==> src/rtl/run_controller_pkg.sv <==
// Shared types for the CPU run controller: CPU error flags, controller states,
// host command opcodes and halt causes.
// Pure type/constant package, no logic, no latency, no flow control.
package run_controller_pkg;

    // One flag per CPU fault source; any non-zero value is a fault.
    typedef struct packed {
        logic decoder;
        logic alu;
    } CpuError;

    typedef enum logic [2:0] {
        RESETTING = 3'd0,
        IDLE      = 3'd1,
        RUNNING   = 3'd2,
        STEPPING  = 3'd3,
        STOPPED   = 3'd4,
        FAULT     = 3'd5
    } RunState;

    typedef enum logic [1:0] {
        RUN     = 2'd0,
        STEP    = 2'd1,
        HALT    = 2'd2,
        RESTART = 2'd3
    } RunCmd;

    typedef enum logic [1:0] {
        NONE   = 2'd0,
        EBREAK = 2'd1,
        ERROR  = 2'd2,
        HOST   = 2'd3
    } HaltCause;

endpackage

==> src/rtl/run_controller.sv <==
// Sequences the CPU: reset pulse, clock enable for run / N-step, host halt and restart,
// halt-cause latching and a saturating executed-cycle counter.
// State updates one clk after an accepted command; cpu_enable masks combinationally on stop/error.
// Ports: clk/reset (sync, active-high); cmd_valid/cmd_ready/cmd_op/cmd_steps host command
// handshake (cmd_ready low only while RESETTING); cpu_stop/cpu_error from CPU; cpu_reset/
// cpu_enable to CPU; state/halt_cause/error_latched/cycle_count status.
module run_controller
    import run_controller_pkg::*;
#(
    parameter int RESET_CYCLES = 2,
    parameter int CYCLE_WIDTH  = 32,
    parameter int STEP_WIDTH   = 16
) (
    input  logic                   clk,
    input  logic                   reset,
    input  logic                   cmd_valid,
    output logic                   cmd_ready,
    input  RunCmd                  cmd_op,
    input  logic [STEP_WIDTH-1:0]  cmd_steps,
    input  logic                   cpu_stop,
    input  CpuError                cpu_error,
    output logic                   cpu_reset,
    output logic                   cpu_enable,
    output RunState                state,
    output HaltCause               halt_cause,
    output CpuError                error_latched,
    output logic [CYCLE_WIDTH-1:0] cycle_count
);

    // Counter holds RESET_CYCLES-1 down to 0, so clog2(RESET_CYCLES) bits suffice.
    localparam int RCW = (RESET_CYCLES > 1) ? $clog2(RESET_CYCLES) : 1;
    localparam logic [RCW-1:0] RST_LOAD = RCW'(RESET_CYCLES - 1);

    logic [RCW-1:0]         rst_cnt, rst_cnt_nxt;
    logic [STEP_WIDTH-1:0]  step_cnt, step_cnt_nxt;
    logic [CYCLE_WIDTH-1:0] cycle_cnt_nxt;
    RunState                state_nxt;
    HaltCause               cause_nxt;
    CpuError                err_nxt;
    logic                   cmd_acc;
    logic                   fault;

    assign cmd_ready = (state != RESETTING);
    assign cmd_acc   = cmd_valid && cmd_ready;
    assign fault     = (cpu_error != '0);

    always_ff @(posedge clk) begin
        if (reset) begin
            state         <= RESETTING;
            rst_cnt       <= RST_LOAD;
            step_cnt      <= '0;
            cycle_count   <= '0;
            halt_cause    <= NONE;
            error_latched <= '0;
        end else begin
            state         <= state_nxt;
            rst_cnt       <= rst_cnt_nxt;
            step_cnt      <= step_cnt_nxt;
            cycle_count   <= cycle_cnt_nxt;
            halt_cause    <= cause_nxt;
            error_latched <= err_nxt;
        end
    end

    always_comb begin
        state_nxt     = state;
        rst_cnt_nxt   = rst_cnt;
        step_cnt_nxt  = step_cnt;
        cycle_cnt_nxt = cycle_count;
        cause_nxt     = halt_cause;
        err_nxt       = error_latched;
        cpu_reset     = 1'b0;
        cpu_enable    = 1'b0;

        unique case (state)
            RESETTING: begin
                // CPU clock runs during reset so the CPU sees reset edges; stop/error ignored.
                cpu_reset  = 1'b1;
                cpu_enable = 1'b1;
                if (rst_cnt == '0) begin
                    state_nxt = IDLE;
                end else begin
                    rst_cnt_nxt = rst_cnt - RCW'(1);
                end
            end
            IDLE: begin
                if (cmd_acc) begin
                    if (cmd_op == RUN) begin
                        state_nxt = RUNNING;
                    end else if (cmd_op == STEP && cmd_steps != '0) begin
                        state_nxt    = STEPPING;
                        step_cnt_nxt = cmd_steps;
                    end
                end
            end
            RUNNING, STEPPING: begin
                // Kill the clock in the very cycle stop/error shows up so nothing
                // executes past the offending instruction.
                cpu_enable = !cpu_stop && !fault;
                if (fault) begin
                    state_nxt = FAULT;
                    err_nxt   = cpu_error;
                    cause_nxt = ERROR;
                end else if (cpu_stop) begin
                    state_nxt = STOPPED;
                    cause_nxt = EBREAK;
                end else if (cmd_acc && cmd_op == HALT) begin
                    state_nxt = IDLE;
                    cause_nxt = HOST;
                end else if (state == STEPPING) begin
                    if (step_cnt == STEP_WIDTH'(1)) begin
                        state_nxt = IDLE;
                    end else begin
                        step_cnt_nxt = step_cnt - STEP_WIDTH'(1);
                    end
                end
            end
            default: begin
                // STOPPED / FAULT: parked until RESTART.
            end
        endcase

        if (cpu_enable && !cpu_reset && cycle_count != '1) begin
            cycle_cnt_nxt = cycle_count + CYCLE_WIDTH'(1);
        end

        // RESTART outranks everything, including a fault raised in the same cycle.
        if (cmd_acc && cmd_op == RESTART) begin
            state_nxt     = RESETTING;
            rst_cnt_nxt   = RST_LOAD;
            cycle_cnt_nxt = '0;
            cause_nxt     = NONE;
            err_nxt       = '0;
        end
    end

endmodule
==> config.mk <==
export PLATFORM = asap7
export DESIGN_NAME = run_controller
export DESIGN_NICKNAME = d
export VERILOG_FILES = /design/src/rtl/run_controller_pkg.sv /design/src/rtl/run_controller.sv
export SDC_FILE = /design/constraint.sdc
export NUM_CORES = 1
export LEC_CHECK = 0
export ABC_AREA = 1
export BUFFER_PORTS_ARGS = -buffer_cell BUFx2_ASAP7_75t_R
export CAP_MARGIN = 10
export CORE_MARGIN = 1
export CORE_UTILIZATION = 45
export CORNER = TC
export DETAILED_ROUTE_END_ITERATION = 8
export GPL_ROUTABILITY_DRIVEN = 0
export HOLD_SLACK_MARGIN = 15.0
export PLACE_DENSITY = 0.66
export SYNTH_ARGS = -nofsm -noshare
export SYNTH_HDL_FRONTEND = slang
export SYNTH_SLANG_ARGS = --single-unit
==> constraint.sdc <==
# times in ps, capacitances in fF
create_clock -name clk -period 410 [get_ports clk]
set_input_delay 123 -clock clk [delete_from_list [all_inputs] [get_ports clk]]
set_output_delay 123 -clock clk [all_outputs]
set_load 2 [all_outputs]
==> results of run 1 <==
==> critical path, stage by stage (launching register included) <==
cell and delay (ps):
DFFHQNx1 99, INVx5 21, NOR2x2 26, NAND2x2 25
NAND2x1 11, BUFx2 23
==> per-layer routing <==
metal,vias up,wire [µm]
M1,1846,-
M2,2380,508
M3,190,570
M4,43,101
M5,0,40
M6,0,0
M7,-,0
==> synth_stat cells, drive strengths merged <==
library cell / n / area share, %
INV: 77 / 5.7
BUF: 16 / 2.6
XNOR2: 2 / 0.50
OR3: 1 / 0.14
AND4: 4 / 0.66
OA21: 13 / 2.1
OR2: 1 / 0.14
NAND3: 21 / 6.5
AOI211: 2 / 0.55
NAND2: 97 / 14
XOR2: 6 / 1.5
NOR3: 7 / 1.8
AND2: 29 / 4.0
AOI22: 1 / 0.23
AO21: 28 / 3.8
AND3: 16 / 2.2
DFFHQN: 56 / 25
AO22: 1 / 0.20
OA211: 1 / 0.18
OAI21: 24 / 4.4
AOI21: 48 / 8.7
NOR2: 93 / 14
OA22: 2 / 0.45
==> logic make-up after synthesis <==
group | synth area share (%)
AO/OA/AOI/OAI | 20.6
flip-flops | 25.5
XOR/XNOR | 2.00
buffers and inverters | 8.30
AND/OR/NAND/NOR | 43.6
==> through the flow <==
step	utilization, %	hold WS, ps	setup WS, ps	cells
finish	51.9	57.9	18.0	697
CTS	51.9	58.6	14.2	697
global placement	51.0	57.7	44.7	689
global route	51.9	61.2	3.75	697
detailed placement	51.0	59.0	39.1	689
floorplan	-	56.1	72.3	546
==> worst min path at each step <==
stage,start,to,slack (ps),depth (start not counted)
2_1_floorplan,cycle_count[31],cycle_count[31],56,1
3_3_place_gp,cycle_count[31],cycle_count[31],58,1
3_5_place_dp,cycle_count[31],cycle_count[31],59,1
4_1_cts,cycle_count[31],cycle_count[31],59,1
5_1_grt,cycle_count[31],cycle_count[31],61,1
6_report,cycle_count[31],cycle_count[31],58,1
==> layout make-up <==
class	count	area [µm²]	share of cell area [%]
multi-input combinational	397	42.4	59.3
sequential	56	16.3	22.8
timing repair buffer	73	5.50	7.68
inverter	77	3.63	5.07
tap	86	2.51	3.51
clock buffer	8	1.14	1.59
==> sequential cells by signal (all words and copies together), names as in the netlist <==
signal and cells:
cycle_count 32, error_latched 2, halt_cause 2, rst_cnt 1, state 3, step_cnt 16
==> report_power, final <==
part	internal [W]	total, W	switching, W
clock	0.0000533	0.000107	0.0000534
combinational	0.000112	0.000281	0.000169
sequential	0.000186	0.000204	0.0000182
==> placed cells by master, fill, tap and decap left out, drive strengths merged <==
master  Yosys  final
AND2       29     29
AND3       16     16
AND4        4      4
AO21       28     28
AO22        1      1
AOI21      48     48
AOI211      2      2
AOI22       1      1
BUF        16     81
DFFHQN     56     56
INV        77     77
NAND2      97     97
NAND3      21     21
NOR2       93     93
NOR3        7      7
OA21       13     13
OA211       1      1
OA22        2      2
OAI21      24     24
OR2         1      1
OR3         1      1
XNOR2       2      2
XOR2        6      6
==> run metrics, run 1 <==
Total Power 0.000592 W; worst skew pair latency 63 ps; RSZ-0062 raised after global routing no; dpl cell area 70.4 µm²; fillers 758; Tcrit/Tclk final 95.6%; Critical Path RT 287 ps; Mapped Cells 546; CTS root buffer BUFx4; worst vdd ir 2.77 mV; gr ovfl total 0; Seq/Total Area, Yosys 25.5%; final setup fails 0; post-DP HPWL 987 µm; core box area 138 µm²; CP endpoint kind primary output; hold crit path type reg2reg; Distinct cells, synth 35; M3 usage 15.4%; number of core rows 43; mean number of vias per cell 6.40; first-pass GRT wire length 2.02 mm; count of pins over their slew limit 0; YS warnings 1; final net count 634; layout overhead on the synthesized area 11.6%; status finished, final reports clean; fraction of layout cells with a size suffix above 1 29.0%; Crit Path Category reg2out; clock buffer depth 2; CTS buffer count 5; GRT Total Usage 8.04%; Post-CTS Setup Bufs 0; Die Width 13.9 µm; Reg-to-Reg End cycle_count[12]; Mapped Nets 570; fmax 2.55 GHz; reg-to-reg slack, setup 82 ps; M4 Use GR 2.63%; R2R Path Start state[2]; synthesized flop and latch total 56; Tmin final 392 ps; vias in the first global route 4332; Die Height 13.9 µm; Port-buffer cells 65; depth of the CTS H-tree 2; Syn Area/Cell 0.117 µm²; PostCTS Resize Cnt 0; Setup Skew 5.08 ps; CTS tree built; pwr/cell area 8270 nW/µm²; CTS Hold Buffers Added 0; Pre-antenna DRT Iters 3; WL per Instance 1.75 µm; CP max FO 8; R2R cell count 9; Worst EP arrival 269 ps; initial core utilization 46.5%; TNS Setup 0 ps; via count 4459; final hold vios 0; Antenna Violating Nets Remaining 0; Leakage 60.8 nW; initial drt markers 63; CP startpoint state[2]; Slew HR 64.5%; M2 GRT Util 18.8%; Max Cap Viol 0; Clock Pin Slew Worst Setup and Hold Paths 32 ps; crit path launch type flip-flop; pin count of the biggest net entering global routing 22; CP endpoint cpu_enable; drt total wl 1.22 mm; most used routing layer M2; Slew @ Worst Pin 114 ps; drc violations 0; Mapped Area 64.1 µm²; clk sinks 56; cell area after layout 71.5 µm²; Die ar. 194 µm²; n_diodes 0; IO Count 66
Power figures use the tool's default switching activity.
==> run 2, diff against run 1 <==
--- a/config.mk
+++ b/config.mk
@@ -14,7 +14,7 @@
 export DETAILED_ROUTE_END_ITERATION = 8
 export GPL_ROUTABILITY_DRIVEN = 0
 export HOLD_SLACK_MARGIN = 15.0
-export PLACE_DENSITY = 0.66
+export PLACE_DENSITY = 0.68
 export SYNTH_ARGS = -nofsm -noshare
 export SYNTH_HDL_FRONTEND = slang
 export SYNTH_SLANG_ARGS = --single-unit
==> run metrics, run 2 (synthesis results as in run 1) <==
Comb power frac 49.5% (+2.1 points); worst path cell trace NAND3x2, INVx1, BUFx2; Total Power 0.000572 W (-3.4%); CTS buffer count 5 (unchanged); worst vdd ir 2.28 mV (-17%); fraction of layout cells with a size suffix above 1 29.1% (+0.12 points); drc violations 0 (unchanged); initial drt markers 64 (+1.6%); Crit path depth 3 (-2); Slew HR 63.5% (-0.93 points); Hold Path End cycle_count[31]; R2R cell count 8 (-1); Net Sw Frac 42.2% (+1.6 points); final net count 635 (+0.16%); pwr/cell area 8020 nW/µm² (-3.0%); hold crit path type reg2reg; fillers 765 (+0.92%); Clock Power Share 14.6% (-3.4 points); worst hold stages 1 (unchanged); initial core utilization 46.5% (unchanged); Antenna Violating Nets Remaining 0 (unchanged); CTS Hold Buffers Added 0 (unchanged); most frequent cells in the layout NAND2x1, NOR2x1, INVx1, BUFx2, DFFHQNx1; layout overhead on the synthesized area 11.2%; CP max FO 8 (unchanged); fmax 2.59 GHz (+1.6%); depth of the CTS H-tree 2 (unchanged); PostCTS Resize Cnt 0 (unchanged); Reg-to-Reg End step_cnt[11]; CP startpoint state[2]; Clock Pin Slew Worst Setup and Hold Paths 31 ps (about the same); final hold vios 0 (unchanged); clock buffer depth 2 (unchanged); FF/Latch Area 16.3 µm² (unchanged); drt total wl 1.25 mm (+2.4%); CP endpoint kind primary output; GRT Total Usage 8.06% (+0.023 points); Post-CTS Setup Bufs 0 (unchanged); worst min-delay path startpoint cycle_count[31]; pin count of the biggest net entering global routing 22 (unchanged); Crit Path Category reg2out; RSZ-0062 raised after global routing no; Cell Int Power 0.000331 W (-5.9%); max reg flops 32 (unchanged); Critical Path RT 287 ps (about the same); Max Cap Viol 0 (unchanged); Setup Skew 4.02 ps (-1.06 ps); count of pins over their slew limit 0 (unchanged); CTS root buffer BUFx4; Worst EP arrival 263 ps (-6 ps); crit-path leading delay family flip-flops; commonest non-fill, non-tap cell in the layout NAND2x1; post-DP HPWL 1.00 mm (+1.8%); crit path launch type flip-flop; mean number of vias per cell 6.48 (+1.4%); Critical Path Max Stage Delay 99 ps (about the same); sequential share of power 35.8% (+1.3 points); top flop regs cycle_count (32), step_cnt (16), state (3); vias in the first global route 4343 (+0.25%); number of buffers and inverters on the critical path 2 (unchanged); Slew @ Worst Pin 117 ps (+2.97 ps); Leakage 60.4 nW (-0.78%); R2R Path Start state[2]; WL per Instance 1.79 µm (+2.2%); TNS Setup 0 ps (unchanged); CTS tree built; first-pass GRT wire length 2.04 mm (+0.79%); largest register by flop count cycle_count; IO Count 66 (unchanged); final setup fails 0 (unchanged); number of core rows 43 (unchanged); gr ovfl total 0 (unchanged); reg-to-reg slack, setup 74 ps (-8 ps); Die ar. 194 µm² (unchanged); Port-buffer cells 65 (unchanged); status finished, final reports clean; n_diodes 0 (unchanged); Tcrit/Tclk final 94.2% (-1.5 points); area of the multi-input gates 42.4 µm² (unchanged); final critical-path setup slack 24.0 ps (+5.99 ps); Psw 0.000241 W (+0.38%); via count 4526 (+1.5%); Die Height 13.9 µm (unchanged); worst skew pair latency 62 ps (about the same); crit path max-delay cell type DFFHQNx1; core box area 138 µm² (unchanged); Die Width 13.9 µm (unchanged); clk sinks 56 (unchanged); Setup WS pre-CTS 37.1 ps (-1.98 ps); Pre-antenna DRT Iters 3 (unchanged); Tmin final 386 ps (-5.99 ps)
-- run 2: changes by cell type in the layout (fill, tap and decap cells not counted) --
cell,change
BUFx2,+1
BUFx24,-1
BUFx3,+1
-- run 2: metrics by stage --
stage / area, µm² / std cells / utilization [%] / hold WS [ps]
floorplan: 64.1 / 546 / - / 56.1
global placement: 70.5 / 690 / 51.1 / 58.4
detailed placement: 70.5 / 690 / 51.1 / 58.9
CTS: 71.3 / 698 / 51.7 / 58.6
global route: 71.3 / 698 / 51.7 / 61.2
finish: 71.3 / 698 / 51.7 / 57.9
-- run 2: routing by layer --
metal | vias to the layer above | GRT usage, % | routed length [µm]
M1 | 1848 | - | -
M2 | 2450 | 19.7 | 551
M3 | 195 | 15.3 | 579
M4 | 33 | 2.42 | 92
M5 | 0 | 1.76 | 27
M6 | 0 | 0 | 0
M7 | - | 0 | 0
-- run 2: how the worst max path moves through the flow --
stage / endpoint / slack [ps]
after detailed placement: cycle_count[12] / 37
after global placement: cycle_count[12] / 42
after CTS: cpu_reset / 22
after floorplan: cpu_enable / 72
after global routing: cpu_reset / 9
final: cpu_reset / 24
-- run 2: cell type report --
class	instances	share of cell area, %
clock buffers	8	1.08
inverters	77	5.09
repair buffers	74	7.84
well taps	86	3.52
multi-input cells	397	59.6
flip-flops and latches	56	22.9
-- run 2: worst register-to-register path: cells and delay by family, from the launching register on --
| family | cells | stage delay, ps |
|---|---|---|
| AND/OR/NAND/NOR | 4 | 112 |
| AO/OA/AOI/OAI | 1 | 12 |
| flip-flops | 1 | 104 |
| buffers and inverters | 3 | 95 |
-- run 2: power groups by stage --
stage | clock network, W | registers, W | logic (W)
floorplan | 0 | 0.000206 | 0.000252
global placement | 0 | 0.000212 | 0.000282
detailed placement | 0 | 0.000212 | 0.000284
CTS | 0.0000852 | 0.000205 | 0.000285
global route | 0.0000899 | 0.000206 | 0.000297
finish | 0.0000837 | 0.000205 | 0.000283
==> run 3, diff against run 2 <==
--- a/config.mk
+++ b/config.mk
@@ -8,13 +8,15 @@
 export ABC_AREA = 1
 export BUFFER_PORTS_ARGS = -buffer_cell BUFx2_ASAP7_75t_R
 export CAP_MARGIN = 10
+export CELL_PAD_IN_SITES_DETAIL_PLACEMENT = 1
+export CELL_PAD_IN_SITES_GLOBAL_PLACEMENT = 2
 export CORE_MARGIN = 1
-export CORE_UTILIZATION = 45
+export CORE_UTILIZATION = 37
 export CORNER = TC
 export DETAILED_ROUTE_END_ITERATION = 8
 export GPL_ROUTABILITY_DRIVEN = 0
 export HOLD_SLACK_MARGIN = 15.0
-export PLACE_DENSITY = 0.68
+export PLACE_DENSITY = 0.84
 export SYNTH_ARGS = -nofsm -noshare
 export SYNTH_HDL_FRONTEND = slang
 export SYNTH_SLANG_ARGS = --single-unit
==> run metrics, run 3 (synthesis results as in run 1) <==
post-DP HPWL 1.09 mm (+8.4%); worst min-delay path startpoint cycle_count[31]; Hold Path End cycle_count[31]; WL per Instance 1.88 µm (+5.2%); count of pins over their slew limit 0 (unchanged); CP endpoint kind primary output; CTS Hold Buffers Added 0 (unchanged); Slew @ Worst Pin 118 ps (+1.39 ps); final critical-path setup slack 25.7 ps (+1.78 ps); Max Cap Viol 0 (unchanged); final hold vios 0 (unchanged); top flop regs cycle_count (32), step_cnt (16), state (3); clock buffer depth 2 (unchanged); pin count of the biggest net entering global routing 22 (unchanged); Antenna Violating Nets Remaining 0 (unchanged); core box area 170 µm² (+23%); Pre-antenna DRT Iters 2 (-1); Setup Skew 4.15 ps (+0.124 ps); RSZ-0062 raised after global routing no; Tmin final 384 ps (-1.78 ps); Worst EP arrival 261 ps (-2 ps); Tcrit/Tclk final 93.7% (-0.43 points); reg-to-reg slack, setup 71 ps (-3 ps); worst skew pair latency 61 ps (about the same); initial drt markers 68 (+6.3%); Port-buffer cells 65 (unchanged); max reg flops 32 (unchanged); wl on M2 566 µm (+2.7%); Leakage 60.3 nW (-0.17%); number of core rows 48 (+12%); Reg-to-Reg End step_cnt[9]; CTS root buffer BUFx4; worst vdd ir 2.28 mV (-0.18%); CTS tree built; Total Power 0.000573 W (+0.20%); Critical Path RT 287 ps (about the same); drc violations 0 (unchanged); GRT Total Usage 7.37% (-0.69 points); Die ar. 230 µm² (+18%); initial core utilization 37.7% (-8.8 points); Crit Path Category reg2out; drt total wl 1.33 mm (+6.6%); final setup fails 0 (unchanged); most frequent cells in the layout NAND2x1, NOR2x1, INVx1, BUFx2, DFFHQNx1; Die Height 15.2 µm (+8.8%); largest register by flop count cycle_count; via count 4446 (-1.8%); PostCTS Resize Cnt 0 (unchanged); Slew HR 63.1% (-0.43 points); crit path launch type flip-flop; worst hold stages 1 (unchanged); TNS Setup 0 ps (unchanged); commonest non-fill, non-tap cell in the layout NAND2x1; Setup WS pre-CTS 34.4 ps (-2.68 ps); IO Count 66 (unchanged); pwr/cell area 8020 nW/µm² (about the same); Post-CTS Setup Bufs 0 (unchanged); depth of the CTS H-tree 2 (unchanged); CTS buffer count 5 (unchanged); Die Width 15.2 µm (+8.8%); clk sinks 56 (unchanged); vias in the first global route 4582 (+5.5%); final hold slack 57.5 ps (-0.485 ps); fraction of layout cells with a size suffix above 1 29.0% (-0.12 points); R2R cell count 8 (unchanged); Clock Pin Slew Worst Setup and Hold Paths 31 ps (about the same); hold crit path type reg2reg; final net count 634 (-0.16%); first-pass GRT wire length 2.18 mm (+6.6%); gr ovfl total 0 (unchanged); M4 WL 76 µm (-17%); n_diodes 0 (unchanged); R2R Path Start state[2]; layout overhead on the synthesized area 11.5%; status finished, final reports clean; CP max FO 8 (unchanged); fmax 2.60 GHz (+0.46%); mean number of vias per cell 6.29 (-3.0%); M3 WL post-DR 654 µm (+13%)
==> run 3: layer usage <==
metal | up-vias | share of wire, % | track usage (%)
M1 | 1846 | - | -
M2 | 2424 | 42 | 16.5
M3 | 140 | 49 | 15.5
M4 | 36 | 5.7 | 2.10
M5 | 0 | 2.6 | 1.58
M6 | 0 | 0 | 0
M7 | - | 0 | 0
==> run 3: worst max-delay path by stage <==
stage | from | end | slack [ps] | depth (start not counted)
6_report | state[2] | cpu_enable | 26 | 5
2_1_floorplan | cpu_error[0] | cpu_enable | 72 | 4
5_1_grt | state[2] | cpu_reset | 12 | 3
4_1_cts | state[2] | cpu_enable | 20 | 5
3_3_place_gp | cpu_error[0] | cycle_count[12] | 39 | 10
3_5_place_dp | cpu_error[0] | cycle_count[12] | 34 | 10
==> run 3: stage by stage <==
stage               area, µm²  std cells  util (%)
finish                   71.5        707      42.0
CTS                      71.5        707      42.0
detailed placement       70.7        699      41.6
global placement         70.7        699      41.6
floorplan                64.1        546         -
global route             71.5        707      42.0
==> run 3: power breakdown <==
part | leakage, nW | internal [W] | switching, W
clock | 0.870 | 0.0000316 | 0.0000524
combinational | 47.1 | 0.000113 | 0.000171
sequential | 12.3 | 0.000186 | 0.0000187
==> run 3: final cells by class <==
cell class	count	area (µm²)
fill	1121	98.6
multi-input combinational	397	42.4
sequential	56	16.3
timing repair buffer	73	5.50
inverter	77	3.63
tap	96	2.80
clock buffer	8	0.773
==> run 3: worst max-delay path: stages, from the launching register on <==
cell      delay (ps)
DFFHQNx1         100
INVx5             22
NOR2x2            18
NAND2x2           20
NAND2x1           12
BUFx2             24
